<file path="config.mk">
export PLATFORM = ihp-sg13g2
export DESIGN_NAME = cdc_hs_tx
export DESIGN_NICKNAME = d
export VERILOG_FILES = /design/src/rtl/cdc_hs_pkg.sv /design/src/rtl/cdc_sync_bit.sv /design/src/rtl/cdc_hs_tx.sv
export SDC_FILE = /design/constraint.sdc
export NUM_CORES = 1
export LEC_CHECK = 0
export BUFFER_PORTS_ARGS = -buffer_cell sg13g2_buf_1
export CAP_MARGIN = 25
export CORE_MARGIN = 22
export CORE_UTILIZATION = 51
export DETAILED_ROUTE_END_ITERATION = 7
export GPL_ROUTABILITY_DRIVEN = 0
export PLACE_DENSITY = 0.87
export SKIP_CTS_REPAIR_TIMING = 1
export SYNTH_ARGS = -nofsm -noshare
export SYNTH_HDL_FRONTEND = slang
export SYNTH_HIERARCHICAL = 1
export SYNTH_SLANG_ARGS = --single-unit
</file>
<file path="constraint.sdc">
create_clock -name clki -period 1.1 [get_ports clki]
set_input_delay 0.11 -clock clki [delete_from_list [all_inputs] [get_ports clki]]
set_output_delay 0.11 -clock clki [all_outputs]
set_load 0.01 [all_outputs]
</file>
<file path="src/rtl/cdc_hs_pkg.sv">
// Shared types and default constants for the cdc_hs transmitter family.
package cdc_hs_pkg;

  localparam int DATA_W_DEF      = 32;
  localparam int SYNC_STAGES_DEF = 2;
  localparam int TIMEOUT_CYC_DEF = 1024;

  typedef logic [1:0] hs_state_t;

  localparam hs_state_t IDLE   = 2'd0;
  localparam hs_state_t REQ_HI = 2'd1;
  localparam hs_state_t REQ_LO = 2'd2;

endpackage

</file>
<file path="src/rtl/cdc_sync_bit.sv">
// Single-bit multi-flop synchronizer, cleared to 0 by synchronous reset.
module cdc_sync_bit #(
  parameter int STAGES = 2
) (
  input  logic clki,
  input  logic rst,
  input  logic d,
  output logic q
);

  logic [STAGES-1:0] sync_q;

  always_ff @(posedge clki) begin
    if (rst) begin
      sync_q <= '0;
    end else begin
      sync_q <= {sync_q[STAGES-2:0], d};
    end
  end

  assign q = sync_q[STAGES-1];

endmodule

</file>
<file path="src/rtl/cdc_hs_tx.sv">
// 4-phase req/ack handshake transmitter in the clki domain.
// Define CDC_HS_TX_TIMEOUT_EN to add the watchdog abort (err pulse).
module cdc_hs_tx
  import cdc_hs_pkg::*;
#(
  parameter int DATA_W      = DATA_W_DEF,
  parameter int SYNC_STAGES = SYNC_STAGES_DEF,
  parameter int TIMEOUT_CYC = TIMEOUT_CYC_DEF
) (
  input  logic              clki,
  input  logic              rst,
  input  logic              s_valid,
  output logic              s_ready,
  input  logic [DATA_W-1:0] s_data,
  output logic              req_o,
  output logic [DATA_W-1:0] data_o,
  input  logic              ack_i,
  output logic              done,
  output logic              err
);

  // state  | meaning
  // IDLE   | no transfer; accepts a word when synchronized ack is low
  // REQ_HI | req_o high, data_o held, waiting for ack_s high
  // REQ_LO | req_o low, waiting for ack_s low to close the handshake

  hs_state_t         state;
  hs_state_t         state_nx;
  logic              req_nx;
  logic [DATA_W-1:0] data_nx;
  logic              done_nx;
  logic              err_nx;
  logic              ack_s;
  logic              accept;
  logic              wd_expired;

  // legal ranges: SYNC_STAGES 2..4, TIMEOUT_CYC >= 1
  if (SYNC_STAGES < 2 || SYNC_STAGES > 4 || TIMEOUT_CYC < 1) begin : g_illegal_params
  end

  cdc_sync_bit #(
    .STAGES (SYNC_STAGES)
  ) u_ack_sync (
    .clki (clki),
    .rst  (rst),
    .d    (ack_i),
    .q    (ack_s)
  );

  assign s_ready = (state == IDLE) & ~ack_s;
  assign accept  = s_valid & s_ready;

  always_comb begin
    state_nx = state;
    req_nx   = req_o;
    data_nx  = data_o;
    done_nx  = 1'b0;
    err_nx   = 1'b0;
    case (state)
      IDLE: begin
        if (accept) begin
          state_nx = REQ_HI;
          req_nx   = 1'b1;
          data_nx  = s_data;
        end
      end
      REQ_HI: begin
        if (ack_s) begin
          state_nx = REQ_LO;
          req_nx   = 1'b0;
        end else if (wd_expired) begin
          state_nx = IDLE;
          req_nx   = 1'b0;
          err_nx   = 1'b1;
        end
      end
      REQ_LO: begin
        if (!ack_s) begin
          state_nx = IDLE;
          done_nx  = 1'b1;
        end else if (wd_expired) begin
          state_nx = IDLE;
          err_nx   = 1'b1;
        end
      end
      default: begin
        state_nx = IDLE;
        req_nx   = 1'b0;
      end
    endcase
  end

  always_ff @(posedge clki) begin
    if (rst) begin
      state  <= IDLE;
      req_o  <= 1'b0;
      data_o <= '0;
      done   <= 1'b0;
      err    <= 1'b0;
    end else begin
      state  <= state_nx;
      req_o  <= req_nx;
      data_o <= data_nx;
      done   <= done_nx;
      err    <= err_nx;
    end
  end

`ifdef CDC_HS_TX_TIMEOUT_EN
  localparam int               CNT_W   = $clog2(TIMEOUT_CYC + 1);
  localparam logic [CNT_W-1:0] CNT_LIM = CNT_W'(TIMEOUT_CYC);

  logic [CNT_W-1:0] wd_cnt;
  logic             wd_entry;

  // the entry cycle of a wait state only clears; counting starts the cycle after
  always_ff @(posedge clki) begin
    if (rst) begin
      wd_cnt   <= '0;
      wd_entry <= 1'b0;
    end else if (state_nx != state) begin
      wd_cnt   <= '0;
      wd_entry <= (state_nx != IDLE);
    end else if (wd_entry) begin
      wd_cnt   <= '0;
      wd_entry <= 1'b0;
    end else if (state != IDLE && wd_cnt != CNT_LIM) begin
      wd_cnt <= wd_cnt + CNT_W'(1);
    end
  end

  assign wd_expired = (wd_cnt == CNT_LIM);
`else
  assign wd_expired = 1'b0;
`endif

endmodule

</file>
# Word level (Yosys, flattened, before mapping)
# Cells that the tools add are included.
[totals] register_bits=38 out_inout_bits=36 wordCells=27
[classes] n_eq_ne=5 muxes=8 bitwise=4 n_reduce_logical=5
[ops] op="two-way mux 2 bit" count=3
[ops] op="case mux 2 bit (3 select lines)" count=1
[ops] op="AND reduction 3 bit" count=2
[ops] op="!= test 2 bit (second input constant)" count=2
[ops] op="two-way mux 1 bit" count=3
[ops] op="case mux 1 bit (3 select lines)" count=1
[ops] op="AND 1 bit" count=2
[ops] op="equality test 2 x 1 -> 1 bit (second input constant)" count=1
[ops] op="equality test 2 bit (second input constant)" count=1
[ops] op="zero test 2 bit" count=1
[ops] op="!= test 2 x 1 -> 1 bit (second input constant)" count=1
[ops] op="NOT 1 bit" count=2
[ops] op="AND reduction 2 bit" count=1
[ops] op="OR reduction 2 bit" count=1

# Depth between registers and ports, before layout
# Gate-level depths: netlist of run 1.
[depth] word_depth=5 depth_mapped=5 depth_no_buf=3

# Hierarchy
# Netlist of run 1, hierarchy kept.
[by_module_without_submodules] module="cdc_hs_tx" instances=1 cells_per_inst=161 area_each_um2=3313.1 seq_area_each_um2=1763.6
[by_module_without_submodules] module="cdc_sync_bit" instances=1 cells_per_inst=5 area_each_um2=123.4 seq_area_each_um2=98.0

# Worst setup path after synthesis of run 1
# No wires, ideal clock.
[synth_timing] kind="reg-to-reg" from="register state[1]" to="register data_o[15]" arrival_ns=0.690 path_slack_ns=0.289 path_stages_with_launch=6 cell_sequence="dfrbpq_1 -> nor2_2 -> and2_2 -> buf_8 -> buf_16 -> mux2_1"
[synth_between] elab_chain_len=4
[synth_rtl] element="start, declared" line_no="cdc_hs_tx.sv:27" source="hs_state_t state;"
[synth_rtl] element="start signal, assigned" line_no="cdc_hs_tx.sv:101" source="state <= state_nx;"
[synth_rtl] element="zero test 2 bit (*)" line_no="cdc_hs_tx.sv:50, cdc_hs_tx.sv:59"
[synth_rtl] element="AND 1 bit" line_no="cdc_hs_tx.sv:50" source="assign s_ready = (state == IDLE) & ~ack_s;"
[synth_rtl] element="AND 1 bit" line_no="cdc_hs_tx.sv:51" source="assign accept = s_valid & s_ready;"
[synth_rtl] element="AND reduction 2 bit (no source line) (*)"
[synth_rtl] element="end signal, assigned" line_no="cdc_hs_tx.sv:103" source="data_o <= data_nx;"
[synth_rtl] element="end, declared" line_no="cdc_hs_tx.sv:16" source="output logic [DATA_W-1:0] data_o,"
# Every way passes the cells marked *; elsewhere a longest branch is shown, timed or not.
# A chain may end at the register's enable or synchronous reset.

# Final worst setup path of run 1
[layout_timing] from="register state[1]" to="register data_o[23]"
# The elaborated chain is that of the path after synthesis.

==> flow_metrics.env, run 1 <==
export IMPL_main_flop_type_after_synthesis="dfrbpq_1"
export IMPL_routed_wl_um=6300
export IMPL_compound_cell_area_share_of_the_yosys_netlist_pct=0.792
export IMPL_swShare_pct=15.6
export IMPL_cts_sink_count=38
export IMPL_maximum_operating_frequency_ghz=1.02
export IMPL_clk_pin_slew_ns=0.04
export IMPL_route_detailed_drc=0
export IMPL_design_portCount=72
export IMPL_mostFrequentLayoutCell="buf_1"
export IMPL_regToRegSetupSlack_ns=0.12
export IMPL_initial_utilization_pct=53.1
export IMPL_multi_input_area_um2=1300
export IMPL_initial_antenna_violation_count=0
export IMPL_synth_seq_area_share_pct=54.2
export IMPL_vias_cell=4.60
export IMPL_placement_rows=21
export IMPL_timing_final_max_slew_violations=0
export IMPL_fin_setup_tns_ns=0
export IMPL_timing_final_crit_share_pct=89.0
export IMPL_max_cap_violations=0
export IMPL_hold_path_end="u_ack_sync/sync_q[0]"
export IMPL_die_h_um=126
export IMPL_tritoncts="done"
export IMPL_final_fill_count=328
export IMPL_startpoint_kind_of_the_worst_setup_timing_path="register"
export IMPL_drt_pass1_iter_count=4
export IMPL_yosys_mux_area_fraction_pct=17.0
export IMPL_synth_top_cell_area_share_pct=54.2
export IMPL_synthCells=166
export IMPL_worst_hold_startpoint="ack_i"
export IMPL_grt_usage_pct=5.90
export IMPL_post_dp_hpwl_um=5360
export IMPL_tap_cell_count=0
export IMPL_pwr_share_comb_pct=11.1
export IMPL_biggest_area_contributors_in_the_synthesized_netlist="dfrbpq_1 54%, nor2b_1 17%, mux2_1 16%"
export IMPL_root_buffer="buf_4"
export IMPL_hold_violations=0
export IMPL_worst_slew_pin_slew_ns=0.172
export IMPL_first_iter_violations=46
export IMPL_seqCellArea_um2=1860
export IMPL_worst_case_clock_buffer_depth=2
export IMPL_pwr_share_seq_pct=68.6
export IMPL_die_area_um2=15900
export IMPL_reg2regPathDepth=4
export IMPL_tritoncts_num_buffers=9
export IMPL_ir_drop_mv=4.93
export IMPL_final_layout_size_suffix_gt1_share_pct=6.94
export IMPL_dr_total_vias=1325
export IMPL_critPathArrivalTime_ns=1.08
export IMPL_portBuffers=70
export IMPL_synth_cell_types=22
export IMPL_first_global_vias=1519
export IMPL_syn_area_um2=3440
export IMPL_crit_start="state[1]"
export IMPL_internal_power_w=0.00246
export IMPL_largest_net_degree_at_the_start_of_global_routing=9
export IMPL_synth_avg_cell_area_um2=20.7
export IMPL_relSlewSlack_pct=93.2
export IMPL_r2r_start="state[1]"
export IMPL_setup_violations=0
export IMPL_yosysTopAreaCell="dfrbpq_1"
export IMPL_layout_nets=324
export IMPL_clock_tree_htree_level_count=3
export IMPL_synth_comb_area_leader="simple AND/OR/NAND/NOR gates"
export IMPL_r2r_end="data_o[23]"
export IMPL_synthXorXnorAreaFrac_pct=0.422
export IMPL_outcome="finished clean"
export IMPL_yosys_area_share_simple_pct=19.7
export IMPL_clk_latency_ns=0.22
export IMPL_netSwitchingPower_w=0.000454
export IMPL_worst_clock_skew_ns=0.00448
export IMPL_layout_setup_ws_ns=0.121
export IMPL_powerDensity_nw_per_um2=686
export IMPL_pre_cts_slack_ns=0.137
export IMPL_crit_path_max_fanout=7
export IMPL_grt_setup_unrepaired="false"
export IMPL_yosys_warnings=4
export IMPL_antenna_cells=0
export IMPL_finalCriticalPeriod_ns=0.979
export IMPL_layout_area_overhead_vs_synth_pct=23.7
export IMPL_route_antenna_remaining_nets=0
export IMPL_share_clk_of_total_power_pct=20.3
export IMPL_worst_hold_path_num_cells=2
export IMPL_number_of_max_fanout_violations_in_the_final_report=0
export IMPL_grt_pass1_wl_um=9900
export IMPL_mostFrequentLayoutCells="82 x buf_1, 66 x nor2b_1, 38 x dfrbpq_1, 38 x tiehi, 30 x mux2_1"
export IMPL_worst_setup_path_end_kind="register"
export IMPL_setup_worst_path_class="register to register"
export IMPL_hold_path_class="input port to register"
export IMPL_core_area_um2=6480
export IMPL_die_width_um=126
export IMPL_cp_data_required_time_ns=1.20
export IMPL_power_leakage_nw=160
export IMPL_globalRoute_totalOverflow=0
export IMPL_synth_seq_cells=38
export IMPL_drt_wirelength_per_cell_um=21.9
==> worst max-delay path, cell delays in order, from the launching register on <==
cell      delay, ns
dfrbpq_1       0.22
nor2_2         0.09
and2_2         0.17
buf_1          0.19
mux2_1         0.20
==> how the worst max path moves through the flow <==
stage          depth (start not counted)    endpoint  slack [ns]
2_1_floorplan                          5  data_o[15]        0.29
3_5_place_dp                           4  data_o[23]        0.14
4_1_cts                                4  data_o[23]        0.11
6_report                               4  data_o[23]        0.12
3_3_place_gp                           5  data_o[23]        0.16
5_1_grt                                4  data_o[23]        0.04
==> synthesized netlist by cell type (2+ instances only) <==
cell type / instances
nor2b_1: 66
dfrbpq_1: 38
mux2_1: 30
buf_1: 5
buf_16: 3
buf_2: 3
inv_1: 2
mux2_2: 2
nor3_1: 2
o21ai_1: 2
tiehi: 2
==> stage by stage <==
stage	util [%]	power, W	hold WS [ns]	std cells	instance area [um2]
finish	65.6	0.00291	0.0480	288	4250
CTS	65.6	0.00294	0.0438	288	4250
global route	65.6	0.00302	0.0413	288	4250
global placement	63.4	0.00234	0.248	277	4110
floorplan	-	0.00228	0.163	202	3700
detailed placement	63.4	0.00235	0.277	277	4110
==> power groups by stage <==
stage / Combinational (W) / Clock, W / Sequential (W)
5_1_grt: 0.000358 / 0.000658 / 0.00201
3_3_place_gp: 0.000319 / 0 / 0.00202
3_5_place_dp: 0.000326 / 0 / 0.00202
2_1_floorplan: 0.000244 / 0 / 0.00203
6_report: 0.000324 / 0.000590 / 0.00200
4_1_cts: 0.000327 / 0.000610 / 0.00200
==> state kept, by name, indices dropped and copies added (netlist names) <==
signal	count
req_o	1
state	2
done	1
data_o	32
u_ack_sync/sync_q	2
==> cell families after synthesis <==
| logic type | count (synthesis) |
|---|---|
| mux | 32 |
| simple gates | 74 |
| flops | 38 |
| buf+inv | 15 |
| xor+xnor | 1 |
| compound gates | 3 |
| other cells | 3 |
==> cell type report <==
| class | instances | share of cell area, % |
|---|---|---|
| clock buffer | 9 | 3.07 |
| clock inverter | 2 | 0.256 |
| tie | 39 | 6.66 |
| inverter | 2 | 0.256 |
| timing repair buffer | 88 | 15.3 |
| multi-input combinational | 110 | 30.7 |
| sequential | 38 | 43.8 |
==> routing by layer <==
metal | global-route usage, % | routed length (um) | up-vias
Metal3 | 8.17 | 2440 | 10
Metal4 | 0 | 60 | 0
Metal2 | 16.5 | 3800 | 550
Metal1 | - | - | 765
Metal5 | 0 | 0 | -
Note: power is estimated with default switching activity, not from simulation.
==> inputs of run 2 (changes only) <==
--- a/config.mk
+++ b/config.mk
@@ -5,13 +5,14 @@
 export SDC_FILE = /design/constraint.sdc
 export NUM_CORES = 1
 export LEC_CHECK = 0
+export ABC_AREA = 1
 export BUFFER_PORTS_ARGS = -buffer_cell sg13g2_buf_1
 export CAP_MARGIN = 25
 export CORE_MARGIN = 22
 export CORE_UTILIZATION = 51
 export DETAILED_ROUTE_END_ITERATION = 7
 export GPL_ROUTABILITY_DRIVEN = 0
-export PLACE_DENSITY = 0.87
+export PLACE_DENSITY = 0.86
 export SKIP_CTS_REPAIR_TIMING = 1
 export SYNTH_ARGS = -nofsm -noshare
 export SYNTH_HDL_FRONTEND = slang
==> flow_metrics.env, run 2 <==
export IMPL_outcome="finished clean"
export IMPL_main_flop_type_after_synthesis="dfrbpq_1"
export IMPL_max_cap_violations=0
export IMPL_fin_setup_tns_ns=0
export IMPL_timing_final_crit_share_pct=88.9
export IMPL_tritoncts="done"
export IMPL_first_iter_violations=49
export IMPL_mostFrequentLayoutCells="96 x buf_1, 38 x dfrbpq_1, 38 x tiehi"
export IMPL_die_width_um=127
export IMPL_hold_violations=0
export IMPL_route_antenna_remaining_nets=0
export IMPL_hold_worst_slack_ns=0.0270
export IMPL_layout_area_overhead_vs_synth_pct=26.7
export IMPL_tap_cell_count=0
export IMPL_post_dp_hpwl_um=6090
export IMPL_dr_wl_metal4_um=87
export IMPL_root_buffer="buf_4"
export IMPL_routed_wl_um=7240
export IMPL_initial_utilization_pct=53.6
export IMPL_drt_pass1_iter_count=4
export IMPL_yosys_warnings=4
export IMPL_yosysTopAreaCell="dfrbpq_1"
export IMPL_antenna_cells=0
export IMPL_grt_usage_pct=6.46
export IMPL_synth_cell_types=19
export IMPL_fin_area_um2=4480
export IMPL_synth_top_cells_by_count="38 x dfrbpq_1, 35 x inv_1, 33 x nand2_1, 33 x nor2b_1"
export IMPL_die_area_um2=16200
export IMPL_clk_latency_ns=0.22
export IMPL_largest_reg_flops=32
export IMPL_hold_path_class="input port to register"
export IMPL_startpoint_kind_of_the_worst_setup_timing_path="register"
export IMPL_grt_pass1_wl_um=11400
export IMPL_ir_drop_mv=4.10
export IMPL_cts_sink_count=38
export IMPL_syn_area_um2=3530
export IMPL_dr_total_vias=1716
export IMPL_worst_slew_pin_slew_ns=0.207
export IMPL_grt_setup_unrepaired="false"
export IMPL_setup_worst_path_class="register to register"
export IMPL_clk_pin_slew_ns=0.04
export IMPL_post_route_util_pct=68.0
export IMPL_drt_wirelength_per_cell_um=19.9
export IMPL_placement_rows=21
export IMPL_powerDensity_nw_per_um2=683
export IMPL_critPathArrivalTime_ns=1.08
export IMPL_layout_nets=399
export IMPL_multi_input_area_um2=1290
export IMPL_crit_path_frequent_cell="buf_1"
export IMPL_most_instantiated_library_cell_after_synthesis="dfrbpq_1"
export IMPL_critical_path_max_stage_delay_ns=0.21
export IMPL_largest_net_degree_at_the_start_of_global_routing=9
export IMPL_crit_path_max_fanout=6
export IMPL_crit_chain="inv_1 -> nand3_1 -> buf_1 -> buf_1 -> nand2b_1 -> nor2b_1"
export IMPL_cp_data_required_time_ns=1.20
export IMPL_worst_setup_path_end_kind="register"
export IMPL_biggest_area_contributors_in_the_synthesized_netlist="dfrbpq_1 53%, nand4_1 9.9%, nor2b_1 8.5%"
export IMPL_first_global_vias=1773
export IMPL_worst_clock_skew_ns=0.00377
export IMPL_mostFrequentLayoutCell="buf_1"
export IMPL_wl_metal3_um=3210
export IMPL_worst_case_clock_buffer_depth=2
export IMPL_globalRoute_totalOverflow=0
export IMPL_relSlewSlack_pct=91.8
export IMPL_final_fill_count=341
export IMPL_vias_cell=4.73
export IMPL_synth_top_cell_area_share_pct=52.7
export IMPL_finalCriticalPeriod_ns=0.978
export IMPL_route_detailed_drc=0
export IMPL_setup_violations=0
export IMPL_synthCells=238
export IMPL_timing_final_max_slew_violations=0
export IMPL_initial_antenna_violation_count=0
export IMPL_seqCellArea_um2=1860
export IMPL_regToRegSetupSlack_ns=0.12
export IMPL_core_area_um2=6590
export IMPL_maximum_operating_frequency_ghz=1.02
export IMPL_design_portCount=72
export IMPL_placedInstanceArea_um2=4330
export IMPL_cpMaxStageDelayCell="nand3_1"
export IMPL_final_layout_size_suffix_gt1_share_pct=3.86
export IMPL_synth_avg_cell_area_um2=14.9
export IMPL_reg_largest_list="data_o x32, state x2, u_ack_sync/sync_q x2"
export IMPL_registers_top_by_ff_count="data_o"
export IMPL_drt_metal2_wl_um=3940
export IMPL_portBuffers=70
export IMPL_power_leakage_nw=149
export IMPL_highest_metal_layer_with_signal_wires="Metal4"
export IMPL_fin_total_pwr_w=0.00306
export IMPL_die_h_um=127
export IMPL_number_of_max_fanout_violations_in_the_final_report=0
export IMPL_tritoncts_num_buffers=9
export IMPL_synth_seq_cells=38
export IMPL_clock_tree_htree_level_count=3
export IMPL_synth_seq_area_share_pct=52.7
[run 2: changes by cell type in the layout (fill, tap and decap cells not counted), sizes merged, moves of 3 or more]
cell	before	now
buf	97	105
inv	4	39
mux2	32	0
nand2	0	33
nand2b	1	32
nand4	0	32
nor2	2	5
nor2b	67	33
[run 2: critical path: cells and delay by family, from the launching register on]
kind	cells	cell delay, ns
flip-flops	1	0.19
buffers and inverters	3	0.33
AND/OR/NAND/NOR	3	0.35
[run 2: path summary, 6_finish.rpt]
| kind | start | to | cells after the start |
|---|---|---|---|
| setup / recovery | state[0] | data_o[21] | 6 |
| hold reg to reg | u_ack_sync/sync_q[0] | u_ack_sync/sync_q[1] | 2 |
| setup reg to reg | state[0] | data_o[21] | 6 |
| hold / removal | ack_i | u_ack_sync/sync_q[0] | 3 |
[run 2: cell families after synthesis]
logic type	share of synthesized area, %
AND/OR/NAND/NOR	35.8
AO/OA/AOI/OAI	0.770
buffers and inverters	10.2
other	0.616
flip-flops	52.7
[run 2: layout make-up]
class	count	area share [%]
Clock inverter	2	0.243
Inverter	37	4.58
Multi-Input combinational cell	142	28.8
Clock buffer	9	2.92
Tie cell	39	6.32
Sequential cell	38	41.6
Timing Repair Buffer	96	15.6
[run 2: stage by stage]
stage / setup slack [ns] / instances
floorplan: 0.298 / 274
finish: 0.122 / 363
global route: 0.0317 / 363
CTS: 0.0706 / 362
detailed placement: 0.0903 / 351
global placement: 0.185 / 351
[run 2: per-layer routing]
metal,vias to the layer above,track usage [%]
Metal2,717,16.4
Metal5,-,0
Metal4,0,0
Metal3,21,10.2
Metal1,978,-
[run 2: report_power, final]
part | total, W | switching [W] | internal, W
Clock | 0.000597 | 0.000292 | 0.000305
Combinational | 0.000429 | 0.000221 | 0.000208
Sequential | 0.00204 | 0.0000328 | 0.00200
Total | 0.00306 | 0.000546 | 0.00252
==> inputs of run 3 (changes only) <==
--- a/config.mk
+++ b/config.mk
@@ -12,6 +12,7 @@
 export CORE_UTILIZATION = 51
 export DETAILED_ROUTE_END_ITERATION = 7
 export GPL_ROUTABILITY_DRIVEN = 0
+export GPL_TIMING_DRIVEN = 0
 export PLACE_DENSITY = 0.86
 export SKIP_CTS_REPAIR_TIMING = 1
 export SYNTH_ARGS = -nofsm -noshare
==> flow_metrics.env, run 3 (synthesis results as in run 2) <==
export IMPL_highest_metal_layer_with_signal_wires="Metal4"
export IMPL_outcome="finished clean"
export IMPL_cts_sink_count=38
export IMPL_core_area_um2=6590
export IMPL_die_h_um=127
export IMPL_tritoncts_num_buffers=9
export IMPL_vias_cell=4.77
export IMPL_dr_total_vias=1784
export IMPL_initial_antenna_violation_count=0
export IMPL_number_of_max_fanout_violations_in_the_final_report=0
export IMPL_placement_rows=21
export IMPL_registers_top_by_ff_count="data_o"
export IMPL_route_detailed_drc=0
export IMPL_hold_path_class="input port to register"
export IMPL_globalRoute_totalOverflow=0
export IMPL_first_global_vias=1791
export IMPL_first_iter_violations=73
export IMPL_final_fill_count=338
export IMPL_critPathArrivalTime_ns=1.11
export IMPL_die_area_um2=16200
export IMPL_clk_pin_slew_ns=0.04
export IMPL_startpoint_kind_of_the_worst_setup_timing_path="register"
export IMPL_drt_metal2_wl_um=4120
export IMPL_crit_path_max_fanout=8
export IMPL_tap_cell_count=0
export IMPL_largest_reg_flops=32
export IMPL_max_cap_violations=0
export IMPL_post_dp_hpwl_um=6170
export IMPL_drt_pass1_iter_count=4
export IMPL_layout_nets=410
export IMPL_dr_wl_metal4_um=205
export IMPL_portBuffers=69
export IMPL_multi_input_area_um2=1290
export IMPL_maximum_operating_frequency_ghz=0.999
export IMPL_power_leakage_nw=145
export IMPL_design_portCount=72
export IMPL_initial_utilization_pct=53.6
export IMPL_mostFrequentLayoutCell="buf_1"
export IMPL_tritoncts="done"
export IMPL_clock_tree_htree_level_count=3
export IMPL_grt_pass1_wl_um=11500
export IMPL_wl_metal3_um=3190
export IMPL_antenna_cells=0
export IMPL_timing_final_crit_share_pct=91.0
export IMPL_hold_violations=0
export IMPL_root_buffer="buf_4"
export IMPL_route_antenna_remaining_nets=0
export IMPL_cp_data_required_time_ns=1.21
export IMPL_fin_area_um2=4600
export IMPL_reg_largest_list="data_o x32, state x2, u_ack_sync/sync_q x2"
export IMPL_mostFrequentLayoutCells="98 x buf_1, 38 x dfrbpq_1, 38 x tiehi"
export IMPL_drt_wirelength_per_cell_um=20.1
export IMPL_setup_worst_path_class="register to register"
export IMPL_worst_clock_skew_ns=0.00677
export IMPL_clk_latency_ns=0.23
export IMPL_pre_cts_slack_ns=-0.0128
export IMPL_relSlewSlack_pct=93.3
export IMPL_die_width_um=127
export IMPL_routed_wl_um=7520
export IMPL_powerDensity_nw_per_um2=674
export IMPL_worst_case_clock_buffer_depth=2
export IMPL_fin_total_pwr_w=0.00310
export IMPL_finalCriticalPeriod_ns=1.00
export IMPL_timing_final_max_slew_violations=0
export IMPL_ir_drop_mv=6.89
export IMPL_worst_setup_path_end_kind="register"
export IMPL_final_layout_size_suffix_gt1_share_pct=6.42
export IMPL_seqCellArea_um2=1860
export IMPL_worst_slew_pin_slew_ns=0.169
export IMPL_placedInstanceArea_um2=4410
export IMPL_layout_setup_ws_ns=0.0993
export IMPL_largest_net_degree_at_the_start_of_global_routing=9
export IMPL_layout_area_overhead_vs_synth_pct=30.3
export IMPL_grt_usage_pct=6.70
export IMPL_setup_violations=0
-- run 3: cell count changes in the layout (fill, tap and decap cells not counted), sizes merged --
cell	before	now
buf	105	116
-- run 3: per-stage QoR --
step / TNS (ns) / cells / hold slack, ns / utilization [%]
floorplan: 0 / 274 / 0.163 / -
global route: -0.00457 / 374 / 0.00254 / 69.9
CTS: -0.124 / 369 / 0.0183 / 69.0
global placement: 0 / 343 / 0.243 / 65.2
detailed placement: -0.0192 / 358 / 0.247 / 66.8
finish: 0 / 374 / 0.0254 / 69.9
-- run 3: worst paths after layout --
check,startpoint,to,slack [ns],depth (start not counted)
worst max-delay path,u_ack_sync/sync_q[1],data_o[1],0.1,7
worst min-delay path,ack_i,u_ack_sync/sync_q[0],0.03,3
worst max register to register,u_ack_sync/sync_q[1],data_o[1],0.1,7
worst min register to register,u_ack_sync/sync_q[0],u_ack_sync/sync_q[1],0.25,2
-- run 3: report_power, final --
| part | internal, W | switching [W] |
|---|---|---|
| logic | 0.000229 | 0.000228 |
| registers | 0.00200 | 0.0000309 |
| clock network | 0.000305 | 0.000309 |
-- run 3: layout make-up --
class                           instances  area share, %
Inverter                               37           4.49
Buffer                                 18           3.35
Clock inverter                          2          0.236
Multi-Input combinational cell        142           28.1
Timing Repair Buffer                   89           14.5
Clock buffer                            9           2.84
Sequential cell                        38           40.4
Tie cell                               39           6.15
-- run 3: layer usage --
metal   track usage, %  up-vias
Metal1               -     1000
Metal5               0        -
Metal3            9.96       36
Metal4               0        0
Metal2            17.9      748
-- run 3: worst max-delay path: stages, from the launching register on --
cell and delay [ns]:
dfrbpq_1 0.20, nor2_2 0.11, buf_1 0.10, buf_1 0.09, buf_1 0.17, nand4_1 0.12
nand2_1 0.05, nor2b_1 0.04
